File: src/rtl/vga_timing_gen.sv
// Parametrised raster timing generator: walks (h,v) over the full line/frame
// on each pixel clock-enable and registers sync, display-enable and strobes.
module vga_timing_gen #(
    parameter int H_ACTIVE = 640,
    parameter int H_FRONT  = 16,
    parameter int H_SYNC   = 96,
    parameter int H_BACK   = 48,
    parameter int V_ACTIVE = 480,
    parameter int V_FRONT  = 10,
    parameter int V_SYNC   = 2,
    parameter int V_BACK   = 33,
    parameter bit HS_POL   = 1'b0,
    parameter bit VS_POL   = 1'b0,
    parameter int CW       = 12
) (
    input  logic          clk,
    input  logic          rst,
    input  logic          ce,
    output logic          hsync,
    output logic          vsync,
    output logic          de,
    output logic [CW-1:0] xpos,
    output logic [CW-1:0] ypos,
    output logic          line_start,
    output logic          frame_start
);

    localparam int H_TOTAL = H_ACTIVE + H_FRONT + H_SYNC + H_BACK;
    localparam int V_TOTAL = V_ACTIVE + V_FRONT + V_SYNC + V_BACK;

    // Inclusive bounds keep every constant inside CW bits even when TOTAL == 2^CW.
    localparam logic [CW-1:0] H_LAST     = CW'(H_TOTAL - 1);
    localparam logic [CW-1:0] V_LAST     = CW'(V_TOTAL - 1);
    localparam logic [CW-1:0] H_ACT_LAST = CW'(H_ACTIVE - 1);
    localparam logic [CW-1:0] V_ACT_LAST = CW'(V_ACTIVE - 1);
    localparam logic [CW-1:0] HS_FIRST   = CW'(H_ACTIVE + H_FRONT);
    localparam logic [CW-1:0] HS_LAST    = CW'(H_ACTIVE + H_FRONT + H_SYNC - 1);
    localparam logic [CW-1:0] VS_FIRST   = CW'(V_ACTIVE + V_FRONT);
    localparam logic [CW-1:0] VS_LAST    = CW'(V_ACTIVE + V_FRONT + V_SYNC - 1);

    logic [CW-1:0] r_h;
    logic [CW-1:0] r_v;
    logic          r_hsync;
    logic          r_vsync;
    logic          r_de;
    logic          r_line_start;
    logic          r_frame_start;

    logic [CW-1:0] w_h_next;
    logic [CW-1:0] w_v_next;
    logic          w_h_wrap;

    function automatic logic f_sync(input logic [CW-1:0] pos,
                                    input logic [CW-1:0] first,
                                    input logic [CW-1:0] last,
                                    input logic          pol);
        return (pos >= first && pos <= last) ? pol : ~pol;
    endfunction

    function automatic logic f_de(input logic [CW-1:0] h, input logic [CW-1:0] v);
        return (h <= H_ACT_LAST) && (v <= V_ACT_LAST);
    endfunction

    always_comb begin
        w_h_wrap = (r_h == H_LAST);
        w_h_next = w_h_wrap ? '0 : r_h + CW'(1);
        w_v_next = r_v;
        if (w_h_wrap) begin
            w_v_next = (r_v == V_LAST) ? '0 : r_v + CW'(1);
        end
    end

    // Outputs are computed from the next position so they land in the same
    // cycle as the coordinates they describe.
    always_ff @(posedge clk) begin
        if (rst) begin
            r_h           <= '0;
            r_v           <= '0;
            r_hsync       <= f_sync('0, HS_FIRST, HS_LAST, HS_POL);
            r_vsync       <= f_sync('0, VS_FIRST, VS_LAST, VS_POL);
            r_de          <= f_de('0, '0);
            r_line_start  <= 1'b1;
            r_frame_start <= 1'b1;
        end else if (ce) begin
            r_h           <= w_h_next;
            r_v           <= w_v_next;
            r_hsync       <= f_sync(w_h_next, HS_FIRST, HS_LAST, HS_POL);
            r_vsync       <= f_sync(w_v_next, VS_FIRST, VS_LAST, VS_POL);
            r_de          <= f_de(w_h_next, w_v_next);
            r_line_start  <= (w_h_next == '0);
            r_frame_start <= (w_h_next == '0) && (w_v_next == '0);
        end else begin
            r_line_start  <= 1'b0;
            r_frame_start <= 1'b0;
        end
    end

    assign hsync       = r_hsync;
    assign vsync       = r_vsync;
    assign de          = r_de;
    assign xpos        = r_h;
    assign ypos        = r_v;
    assign line_start  = r_line_start;
    assign frame_start = r_frame_start;

endmodule
File: config.mk
export PLATFORM = asap7
export DESIGN_NAME = vga_timing_gen
export DESIGN_NICKNAME = d
export VERILOG_FILES = /design/src/rtl/vga_timing_gen.sv
export SDC_FILE = /design/constraint.sdc
export NUM_CORES = 1
export LEC_CHECK = 0
export BUFFER_PORTS_ARGS = -buffer_cell BUFx2_ASAP7_75t_R
export CORE_MARGIN = 0.75
export CORE_UTILIZATION = 45
export CORNER = TC
export CTS_CLUSTER_SIZE = 20
export DETAILED_ROUTE_END_ITERATION = 10
export PLACE_DENSITY = 0.78
export SYNTH_ARGS = -nofsm -noshare
export SYNTH_HDL_FRONTEND = slang
export SYNTH_SLANG_ARGS = --single-unit
File: constraint.sdc
# times in ps, capacitances in fF
create_clock -name clk -period 935 [get_ports clk]
set_clock_uncertainty 15 [all_clocks]
set_input_delay 187 -clock clk [delete_from_list [all_inputs] [get_ports clk]]
set_output_delay 187 -clock clk [all_outputs]
set_load 1 [all_outputs]
# Word-level counts from Yosys, hierarchy flattened
# Cells that the tools add are included.
# totals
rom_bits	0
latchBits	0
ram_bits	0
memories	0
input_bits	3
wordCells	30
regBits	29
# op_classes
div_mod_pow	0
n_shift	0
addsub	2
n_mux	7
n_bitwise	0
n_lt_le_gt_ge	6
n_mul	0
eq_ne	2
reduce_logical	6
# op_table
cell	count
$mux W12	3
$add A12 B1 Y12 const B	2
$eq A12 B10 Y1 const B	2
$le A12 B10 Y1 const B	2
$le A12 B9 Y1 const B	2
$logic_not A12 Y1	2
$ge A12 B10 Y1 const B	1
$ge A12 B9 Y1 const B	1
$logic_and A1 B1 Y1	4
$mux W1	4

# Logic depth before layout (Yosys ltp)
# Gate-level depths: netlist (run 1).
# logic_depth
word_depth	6
mapped_depth	10
ltp_nobuf	7

# Least setup slack after synthesis (run 1)
# No wires, ideal clock.
# synth_timing
path_kind	register to register
startpoint	reg r_h[4] (netlist: xpos[4])
endpoint	reg r_vsync (netlist: vsync)
n_path_buf	2
arrival_time_ps	404.5
setup_ps	6.5
slack_ps	509.0
path_stages_with_launch	10
path_cell_list	DFFHQNx1 > OR5x1 > BUFx6f > OR5x1 > BUFx6f > OR5x1 > XNOR2x1 > OR3x1 > OR5x1 > AO221x2
# synth_between
elab_chain_len	5
elab_cells_between_ends	6
# synth_rtl
element	line_no	text
from (decl)	41	logic [CW-1:0] r_h;
from (signal assigned)	85	r_h <= w_h_next;
$eq A12 B10 Y1 (*)	65	w_h_wrap = (r_h == H_LAST);
$mux W12 (*)	68	if (w_h_wrap) begin
$ge A12 B9 Y1 or $le A12 B9 Y1 (tied branches)	57	return (pos >= first && pos <= last) ? pol : ~pol;
$logic_and A1 B1 Y1 (*)	57	
$mux W1 (*)	57	
to (signal assigned)	80	r_vsync <= f_sync('0, VS_FIRST, VS_LAST, VS_POL);
to (signal assigned)	88	r_vsync <= f_sync(w_v_next, VS_FIRST, VS_LAST, VS_POL);
to (decl)	44	logic r_vsync;
# Every way passes the cells marked *; elsewhere a longest branch is shown, timed or not.
# A chain may end at the register's enable or synchronous reset.

# Worst setup path in the final report (run 1)
# Same ends and word-level chain as after synthesis.

==> impl_metrics.csv, run 1 <==
group,metric,value,unit
routing,dr.first_iter.drc_count,79,
hold_path,hp-class,"reg -> reg",
clock_network,cts-root-buf,"BUFx2",
place,placedCellCount,305,
setup_path,worstPathCellList,"OR5x1 -> OR5x1 -> OR5x1 -> XNOR2x1 -> OR3x1 -> OR5x1 -> AO221x2",
place,port_buffers,31,
synthesis,yosysUniqueCellTypes,26,
setup_path,cpMostUsedCell,"OR5x1",
routing,route.detailed.drc,0,
synthesis,yosysSeqAreaShare,31.1,%
routing,first_pass_iters,3,
setup_path,crit_type,"reg -> reg",
clock_network,post_cts_resized,0,
setup_path,arrival,532,ps
setup_path,start_kind,"flip-flop",
setup_path,path_max_fanout,17,
setup_path,max_stage_delay,101,ps
global_route,grt_max_degree,25,
routing,vias,2091,
floorplanning,pin_count,32,
clock_network,cts_tree,"built",
clock_network,path_clk_slew,32,ps
synthesis,syn_area_per_cell,0.116,µm²
setup_path,path_depth,7,
synthesis,syn_area,27.2,µm²
setup_path,required,969,ps
floorplanning,core-area,58.4,µm²
synthesis,synth.most_common_cell,"INVx1",
synthesis,synthTopCellsByArea,"DFFHQNx1 (31%), NAND2x1 (6.1%), INVx1 (5.5%)",
synthesis,synth-seq-cells,29,
synthesis,ys_warn_count,1,
timing,period_share,53.2,%
status,status,"finished, final reports clean",
routing,top_layer_used,"M5",
finish,drive_gt1_share,34.6,%
timing,hold_viol,0,
synthesis,ys_top_cells_by_count,"INVx1 (34), DFFHQNx1 (29), NAND2x1 (19)",
setup_path,crit_buf_inv,0,
floorplanning,die_w,9.28,µm
pwr,vdd_drop_max,0.000724,V
synthesis,ys_async_sr_fraction,0,%
finish,area_growth,12.1,%
setup_path,worst-r2r-setup-slack,437,ps
routing,drt-m2-wl,198,µm
synthesis,syn_inst,234,
timing,relSlewSlack,56.3,%
finish,fin_cells,313,
routing,dr_wl_m4,48,µm
timing,min_period,498,ps
flow_run,cap_violations,0,
timing,setup-violations-final,0,
global_route,grt_pass1_vias,1902,
timing,hold_slack,56.1,ps
setup_path,crit_path_end_kind,"flip-flop",
synthesis,synth_flop_cell,"DFFHQNx1",
clock_network,numCtsBuffers,5,
clock_network,cts_hold_buf,0,
synthesis,yosysTopAreaCell,"DFFHQNx1",
timing,fmax,2010,MHz
setup_path,rr_endpoint,"vsync",
floorplanning,rows,28,
routing,wl_m3,241,µm
clock_network,ctsLongestPathBuffers,2,
floorplanning,die_area,86.1,µm²
routing,wl,503,µm
clock_network,clock_latency,52,ps
setup_path,critPathCapture,"vsync",
setup_path,worstRegToRegCells,7,
place,place_congestion,0.534,
routing,viasPerCell,6.68,
pwr,leakage,28.8,nW
timing,tightest_slew,140,ps
synthesis,syn_nets,237,
global_route,grt_pass1_wl,846,µm
routing,wire_per_inst,1.61,µm
setup_path,crit_start,"xpos[4]",
pwr,power_density,2370,nW/µm²
timing,fin_setup_tns,0,ps
setup_path,cp_top_family,"simple AND/OR/NAND/NOR gates",
setup_path,rr_startpoint,"xpos[4]",
setup_path,slowest_stage,"OR5x1",
timing,rsz0062_at_grt,"no",
timing,slew_violations,0,
finish,antenna_cells,0,
clock_network,htree_num_levels,2,
clock_network,post-cts-setup-buffers,0,
global_route,grt_overflow,0,
routing,drtAntennaViolNets,0,
clock_network,cts_sinks,29,
floorplanning,fp.dieH,9.28,µm
finish,final_nets,259,
synthesis,synth_top_cell_area_share,31.1,%
place,post-dp-hpwl,367,µm
global_route,track_usage,7.44,%
floorplanning,start_util,46.6,%
-- layer usage --
layer | global-route usage (%) | vias to the layer above
M7 | 0 | -
M6 | 0 | 0
M5 | 2.87 | 0
M4 | 2.03 | 21
M3 | 13.8 | 134
M2 | 17.5 | 1089
M1 | - | 847
-- layout make-up --
| class | instances | area, µm² |
|---|---|---|
| inverters | 34 | 1.49 |
| flip-flops and latches | 29 | 8.46 |
| clock buffers | 6 | 0.569 |
| fillers | 339 | 27.9 |
| multi-input cells | 155 | 16.0 |
| clock inverters | 2 | 0.146 |
| well taps | 56 | 1.63 |
| repair buffers | 31 | 2.26 |
-- flip-flops by register name, indices dropped and copies added, names as in the netlist --
register / flops
hsync: 1
vsync: 1
xpos: 12
line_start: 1
ypos: 12
frame_start: 1
de: 1
-- through the flow --
step                      instance area, µm²  total power [mW]  util, %  setup slack (ps)
final                                   30.5            0.0724     52.3               437
after global routing                    30.5            0.0745     52.3               428
after CTS                               30.5            0.0727     52.3               442
after detailed placement                29.8            0.0492     51.0               448
after global placement                  29.8            0.0491     51.0               456
after floorplan                         27.2            0.0476        -               509
-- worst min-delay path by stage --
stage,start,endpoint,slack [ps],cells after the start
6_report,ypos[1],ypos[1],56,1
5_1_grt,ypos[1],ypos[1],61,1
4_1_cts,ypos[1],ypos[1],56,1
3_5_place_dp,ypos[1],ypos[1],57,1
3_3_place_gp,ypos[1],ypos[1],57,1
2_1_floorplan,ypos[1],ypos[1],51,1
-- where the power goes --
part	leakage (nW)	switching, mW	total [mW]	internal (mW)
clock network	0.801	0.0140	0.0248	0.0108
logic	21.6	0.00434	0.00859	0.00423
registers	6.41	0.00149	0.0390	0.0375
total	28.8	0.0198	0.0724	0.0525
-- cells by family (layout without fill, tap and decap cells) --
family / Yosys count / after routing / synth area share (%)
AOI/OAI and AO/OA: 49 / 49 / 20.0
buffers and inverters: 50 / 73 / 10.3
xor gates and xnor gates: 9 / 9 / 5.36
DFF: 29 / 29 / 31.1
and+or+nand+nor: 97 / 97 / 33.3
-- cells in the final DEF (no fill, tap or decap), types with 8 or more instances in the layout --
cell type / instances
AND2x2: 10
AND3x1: 15
AO21x1: 11
BUFx2: 36
DFFHQNx1: 29
INVx1: 34
NAND2x1: 19
OA211x2: 9
OA21x2: 12
OR2x2: 10
OR3x1: 11
OR4x1: 9
XNOR2x2: 8
(Power assumes the default switching activity.)
==> run 2: changes to the inputs <==
- ABC_AREA: unset -> 1
- PLACE_DENSITY: 0.78 -> 0.77
- clock period: 935 -> 505 ps (I/O delays scaled with it)
==> impl_metrics.csv, run 2 <==
group,metric,value,unit
pwr,power_frac_comb,26.2,%
finish,fill_cells,440,
synthesis,synth_flop_cell,"DFFHQNx1",
finish,fin_cells,430,
setup_path,arrival,423,ps
clock_network,ctsLongestPathBuffers,2,
timing,period_share,79.0,%
floorplanning,rows,34,
clock_network,path_clk_slew,33,ps
synthesis,synth_top_cell_area_share,22.0,%
global_route,grt_pass1_vias,2628,
clock_network,cts_tree,"built",
setup_path,start_kind,"flip-flop",
finish,layout_commonest_cell,"NAND2x1",
setup_path,path_max_fanout,13,
synthesis,syn_inst,337,
clock_network,cts-root-buf,"BUFx2",
floorplanning,start_util,45.4,%
pwr,power_density,4250,nW/µm²
routing,first_pass_iters,2,
finish,antenna_cells,0,
place,post-dp-hpwl,558,µm
floorplanning,die_w,10.7,µm
synthesis,yosysUniqueCellTypes,25,
synthesis,synthTopCellsByArea,"DFFHQNx1 (22%), NAND2x1 (13%), OA21x2 (9.0%)",
setup_path,cp_top_family,"simple AND/OR/NAND/NOR gates",
pwr,swShare,32.8,%
pwr,p_clk_share,30.3,%
timing,rsz0062_at_grt,"no",
synthesis,synth_comb_area_leader,"simple AND/OR/NAND/NOR gates",
synthesis,synth_fa_ha_area_share,0,%
routing,viasPerCell,6.40,
clock_network,numCtsBuffers,5,
timing,fmax,2510,MHz
floorplanning,pin_count,32,
routing,wire_per_inst,1.71,µm
pwr,leakage,32.5,nW
pwr,vdd_drop_max,0.00102,V
global_route,grt_max_degree,28,
floorplanning,core-area,84.8,µm²
finish,final_nets,364,
global_route,grt_overflow,0,
clock_network,post-cts-setup-buffers,0,
clock_network,cts_hold_buf,0,
status,status,"finished, final reports clean",
pwr,intPower,0.121,mW
timing,relSlewSlack,46.9,%
synthesis,synth_compound_area_share,21.4,%
synthesis,syn_area,38.5,µm²
flow_run,cap_violations,0,
pwr,netSwitchingPower,0.0589,mW
hold_path,hp-class,"reg -> reg",
routing,vias,2751,
setup_path,max_stage_delay,82,ps
finish,seq_area,8.46,µm²
synthesis,ys_warn_count,1,
synthesis,ys_async_sr_fraction,0,%
routing,dr.first_iter.drc_count,39,
synthesis,synth-xor-area-share,3.33,%
finish,drive_gt1_share,30.4,%
finish,area_growth,9.92,%
timing,fin_setup_tns,0,ps
setup_path,slowest_stage,"NOR3x1",
setup_path,required,529,ps
synthesis,synth-seq-cells,29,
routing,wl,735,µm
synthesis,yosysSeqAreaShare,22.0,%
finish,final_cell_mix,"NAND2x1 (57), INVx1 (47), NOR2x1 (39)",
routing,route.detailed.drc,0,
timing,slew_violations,0,
pwr,seqPwrFrac,43.6,%
synthesis,syn_nets,340,
timing,hold_slack,53.1,ps
clock_network,clock_latency,53,ps
setup_path,crit_path_end_kind,"flip-flop",
clock_network,post_cts_resized,0,
timing,tightest_slew,170,ps
place,place_congestion,0.571,
clock_network,cts_sinks,29,
floorplanning,fp.dieH,10.7,µm
global_route,track_usage,8.30,%
place,port_buffers,31,
setup_path,crit_buf_inv,0,
synthesis,yosysTopAreaCell,"DFFHQNx1",
place,placedCellCount,422,
floorplanning,die_area,116,µm²
global_route,grt_pass1_wl,1210,µm
routing,drtAntennaViolNets,0,
synthesis,synthSimpleGateAreaFrac,43.9,%
finish,multi_input_area,26.4,µm²
clock_network,htree_num_levels,2,
synthesis,syn_area_per_cell,0.114,µm²
synthesis,synth.most_common_cell,"NAND2x1",
setup_path,crit_type,"reg -> reg",
synthesis,ys_top_cells_by_count,"NAND2x1 (57), INVx1 (47), NOR2x1 (39)",
timing,setup-violations-final,0,
timing,min_period,399,ps
timing,hold_viol,0,
setup_path,worstPathCellList,"NOR2x2 -> NAND2x2 -> NOR3x1 -> NAND3x1 -> NAND2x1 -> NAND3x1 -> OAI21x1 -> NAND2x1",
run 2: changes by cell type in the layout (fill, tap and decap cells not counted), sizes merged, moves of 7 or more:
cell,previous run,this run
OR2,10,3
OA211,9,2
OR3,11,1
NOR3,1,11
AND3,15,4
INV,36,50
OA21,12,34
XNOR2,9,0
OR4,9,0
NAND2,19,62
OAI21,6,21
NAND3,0,21
NOR2,6,44
XOR2,0,8
run 2: layout make-up:
class / instances / area share, %
clock buffers: 8 / 2.00
inverters: 50 / 5.34
multi-input cells: 243 / 62.4
flip-flops and latches: 29 / 20.0
well taps: 68 / 4.69
repair buffers: 32 / 5.55
run 2: stage by stage:
step | setup WS, ps | utilization, % | power, mW | instance area [µm²]
final | 106 | 49.9 | 0.180 | 42.3
after global routing | 92.6 | 49.9 | 0.185 | 42.3
after CTS | 108 | 49.9 | 0.180 | 42.3
after detailed placement | 111 | 48.9 | 0.128 | 41.5
after global placement | 119 | 48.9 | 0.128 | 41.5
after floorplan | 168 | - | 0.121 | 38.5
run 2: power by group through the flow:
stage / Clock (mW) / Combinational [mW] / Sequential, mW
final: 0.0544 / 0.0470 / 0.0782
after global routing: 0.0568 / 0.0496 / 0.0786
after CTS: 0.0545 / 0.0472 / 0.0782
after detailed placement: 0 / 0.0470 / 0.0810
after global placement: 0 / 0.0467 / 0.0810
after floorplan: 0 / 0.0423 / 0.0782
run 2: routing by layer:
layer / global-route usage, % / routed length [µm] / up-vias
M1: - / - / 1114
M6: 0 / 0 / 0
M5: 1.53 / 15 / 0
M7: 0 / 0 / -
M2: 19.8 / 298 / 1482
M3: 16.6 / 355 / 132
M4: 2.37 / 65 / 23
run 2: logic make-up (layout without fill, tap and decap cells):
kind of cell    count (synthesis)  in the layout
compound gates                 77             77
xor+xnor                        8              8
simple gates                  158            158
flops                          29             29
buf+inv                        65             90
run 2: worst paths after layout:
| kind | from | end | slack [ps] | cells after the start |
|---|---|---|---|---|
| worst min-delay path | de | de | 53 | 2 |
| worst min register to register | de | de | 53 | 2 |
| worst max register to register | xpos[1] | vsync | 106 | 8 |
| worst max-delay path | xpos[1] | vsync | 106 | 8 |
run 2: worst register-to-register path, stage delays in order, from the launching register on:
cell      delay, ps
DFFHQNx1         78
NOR2x2           30
NAND2x2          42
NOR3x1           84
NAND3x1          56
NAND2x1          26
NAND3x1          26
OAI21x1          13
NAND2x1          16
==> run 3: changes to the inputs <==
- clock period: 505 -> 417 ps (I/O delays scaled with it)
==> impl_metrics.csv, run 3 (same netlist as run 2, synthesis figures left out) <==
group,metric,value,unit
clock_network,post-cts-setup-buffers,0,
place,post-dp-hpwl,591,µm
routing,viasPerCell,6.27,
clock_network,cts_hold_buf,0,
setup_path,crit_path_end_kind,"flip-flop",
routing,first_pass_iters,3,
status,status,"finished, final reports clean",
timing,setup-violations-final,0,
floorplanning,rows,34,
setup_path,crit_type,"reg -> reg",
setup_path,arrival,401,ps
global_route,grt_overflow,0,
timing,period_share,90.3,%
finish,area_growth,12.5,%
setup_path,cp_top_family,"simple AND/OR/NAND/NOR gates",
clock_network,path_clk_slew,35,ps
pwr,power_frac_comb,24.7,%
clock_network,numCtsBuffers,5,
timing,min_period,376,ps
timing,relSlewSlack,44.0,%
setup_path,cpMostUsedCell,"NAND2x1",
pwr,swShare,30.2,%
global_route,grt_pass1_wl,1220,µm
floorplanning,fp.dieH,10.7,µm
pwr,intPower,0.169,mW
floorplanning,die_area,116,µm²
pwr,power_density,5580,nW/µm²
flow_run,cap_violations,0,
routing,wl,740,µm
clock_network,ctsLongestPathBuffers,2,
pwr,netSwitchingPower,0.0730,mW
routing,route.detailed.drc,0,
finish,fin_cells,437,
setup_path,path_max_fanout,11,
setup_path,slowest_stage,"DFFHQNx1",
routing,vias,2738,
floorplanning,pin_count,32,
timing,slew_violations,0,
place,place_congestion,0.596,
setup_path,start_kind,"flip-flop",
pwr,leakage,34.2,nW
routing,drtAntennaViolNets,0,
global_route,grt_pass1_vias,2669,
floorplanning,start_util,45.4,%
finish,final_nets,371,
setup_path,required,441,ps
setup_path,rr_startpoint,"xpos[1]",
pwr,seqPwrFrac,38.5,%
clock_network,post_cts_resized,0,
pwr,vdd_drop_max,0.00176,V
timing,tightest_slew,179,ps
finish,antenna_cells,0,
clock_network,cts-root-buf,"BUFx2",
place,placedCellCount,429,
finish,final_cell_mix,"NAND2x1 (57), INVx1 (47), NOR2x1 (39)",
routing,dr.first_iter.drc_count,53,
finish,layout_commonest_cell,"NAND2x1",
pwr,p_clk_share,36.7,%
timing,hold_viol,0,
setup_path,max_stage_delay,78,ps
clock_network,cts_sinks,29,
finish,drive_gt1_share,31.7,%
clock_network,clock_latency,53,ps
place,port_buffers,31,
global_route,grt_max_degree,24,
global_route,track_usage,8.41,%
hold_path,hp-class,"in -> reg",
setup_path,crit_start,"xpos[1]",
routing,wire_per_inst,1.69,µm
setup_path,worstPathCellList,"NOR2x2 -> NAND2x2 -> NOR2x2 -> NAND2x2 -> OAI21x1 -> NAND2x1 -> NOR2x1 -> NAND2x1 -> OAI21x1 -> NAND2x1",
timing,fin_setup_tns,0,ps
timing,fmax,2660,MHz
hold_path,min-delay-start,"ce",
setup_path,crit_buf_inv,0,
floorplanning,die_w,10.7,µm
clock_network,htree_num_levels,2,
floorplanning,core-area,84.8,µm²
timing,rsz0062_at_grt,"no",
clock_network,cts_tree,"built",
-- run 3: stage by stage --
| stage | hold slack, ps | setup WS, ps | area, µm² | util, % | power [mW] |
|---|---|---|---|---|---|
| floorplan | 51.1 | 79.8 | 38.5 | - | 0.146 |
| global placement | 54.4 | 52.6 | 42.1 | 49.6 | 0.156 |
| detailed placement | 54.1 | 50.0 | 42.1 | 49.6 | 0.156 |
| CTS | 36.3 | 46.4 | 43.3 | 51.1 | 0.243 |
| global route | 36.8 | 28.1 | 43.3 | 51.1 | 0.248 |
| finish | 38.1 | 40.6 | 43.3 | 51.1 | 0.242 |
-- run 3: cell type report --
cell class	instances	area, µm²
Multi-Input combinational cell	243	26.4
Fill cell	471	41.5
Tap cell	68	1.98
Clock buffer	8	1.21
Sequential cell	29	8.46
Timing Repair Buffer	39	2.96
Inverter	50	2.26
-- run 3: path summary, 6_finish.rpt --
path | slack [ps] | cells after the start | to
max | 41 | 10 | vsync
min | 38 | 2 | xpos[6]
max reg2reg | 41 | 10 | vsync
min reg2reg | 54 | 2 | hsync
-- run 3: power groups by stage --
stage	combinational (mW)	sequential (mW)	clock [mW]
6_report	0.0598	0.0931	0.0887
5_1_grt	0.0629	0.0935	0.0921
4_1_cts	0.0600	0.0931	0.0895
3_5_place_dp	0.0598	0.0966	0
3_3_place_gp	0.0594	0.0965	0
2_1_floorplan	0.0513	0.0947	0
-- run 3: routing by layer --
metal  wire length [µm]  vias up  share of wire (%)  track usage [%]
M7                    0        -                  0                0
M6                    0        0                  0                0
M5                   10        0                1.4             1.38
M4                   64       23                8.6             2.05
M3                  371      129                 50             17.8
M2                  293     1458                 40             19.3
M1                    -     1128                  -                -
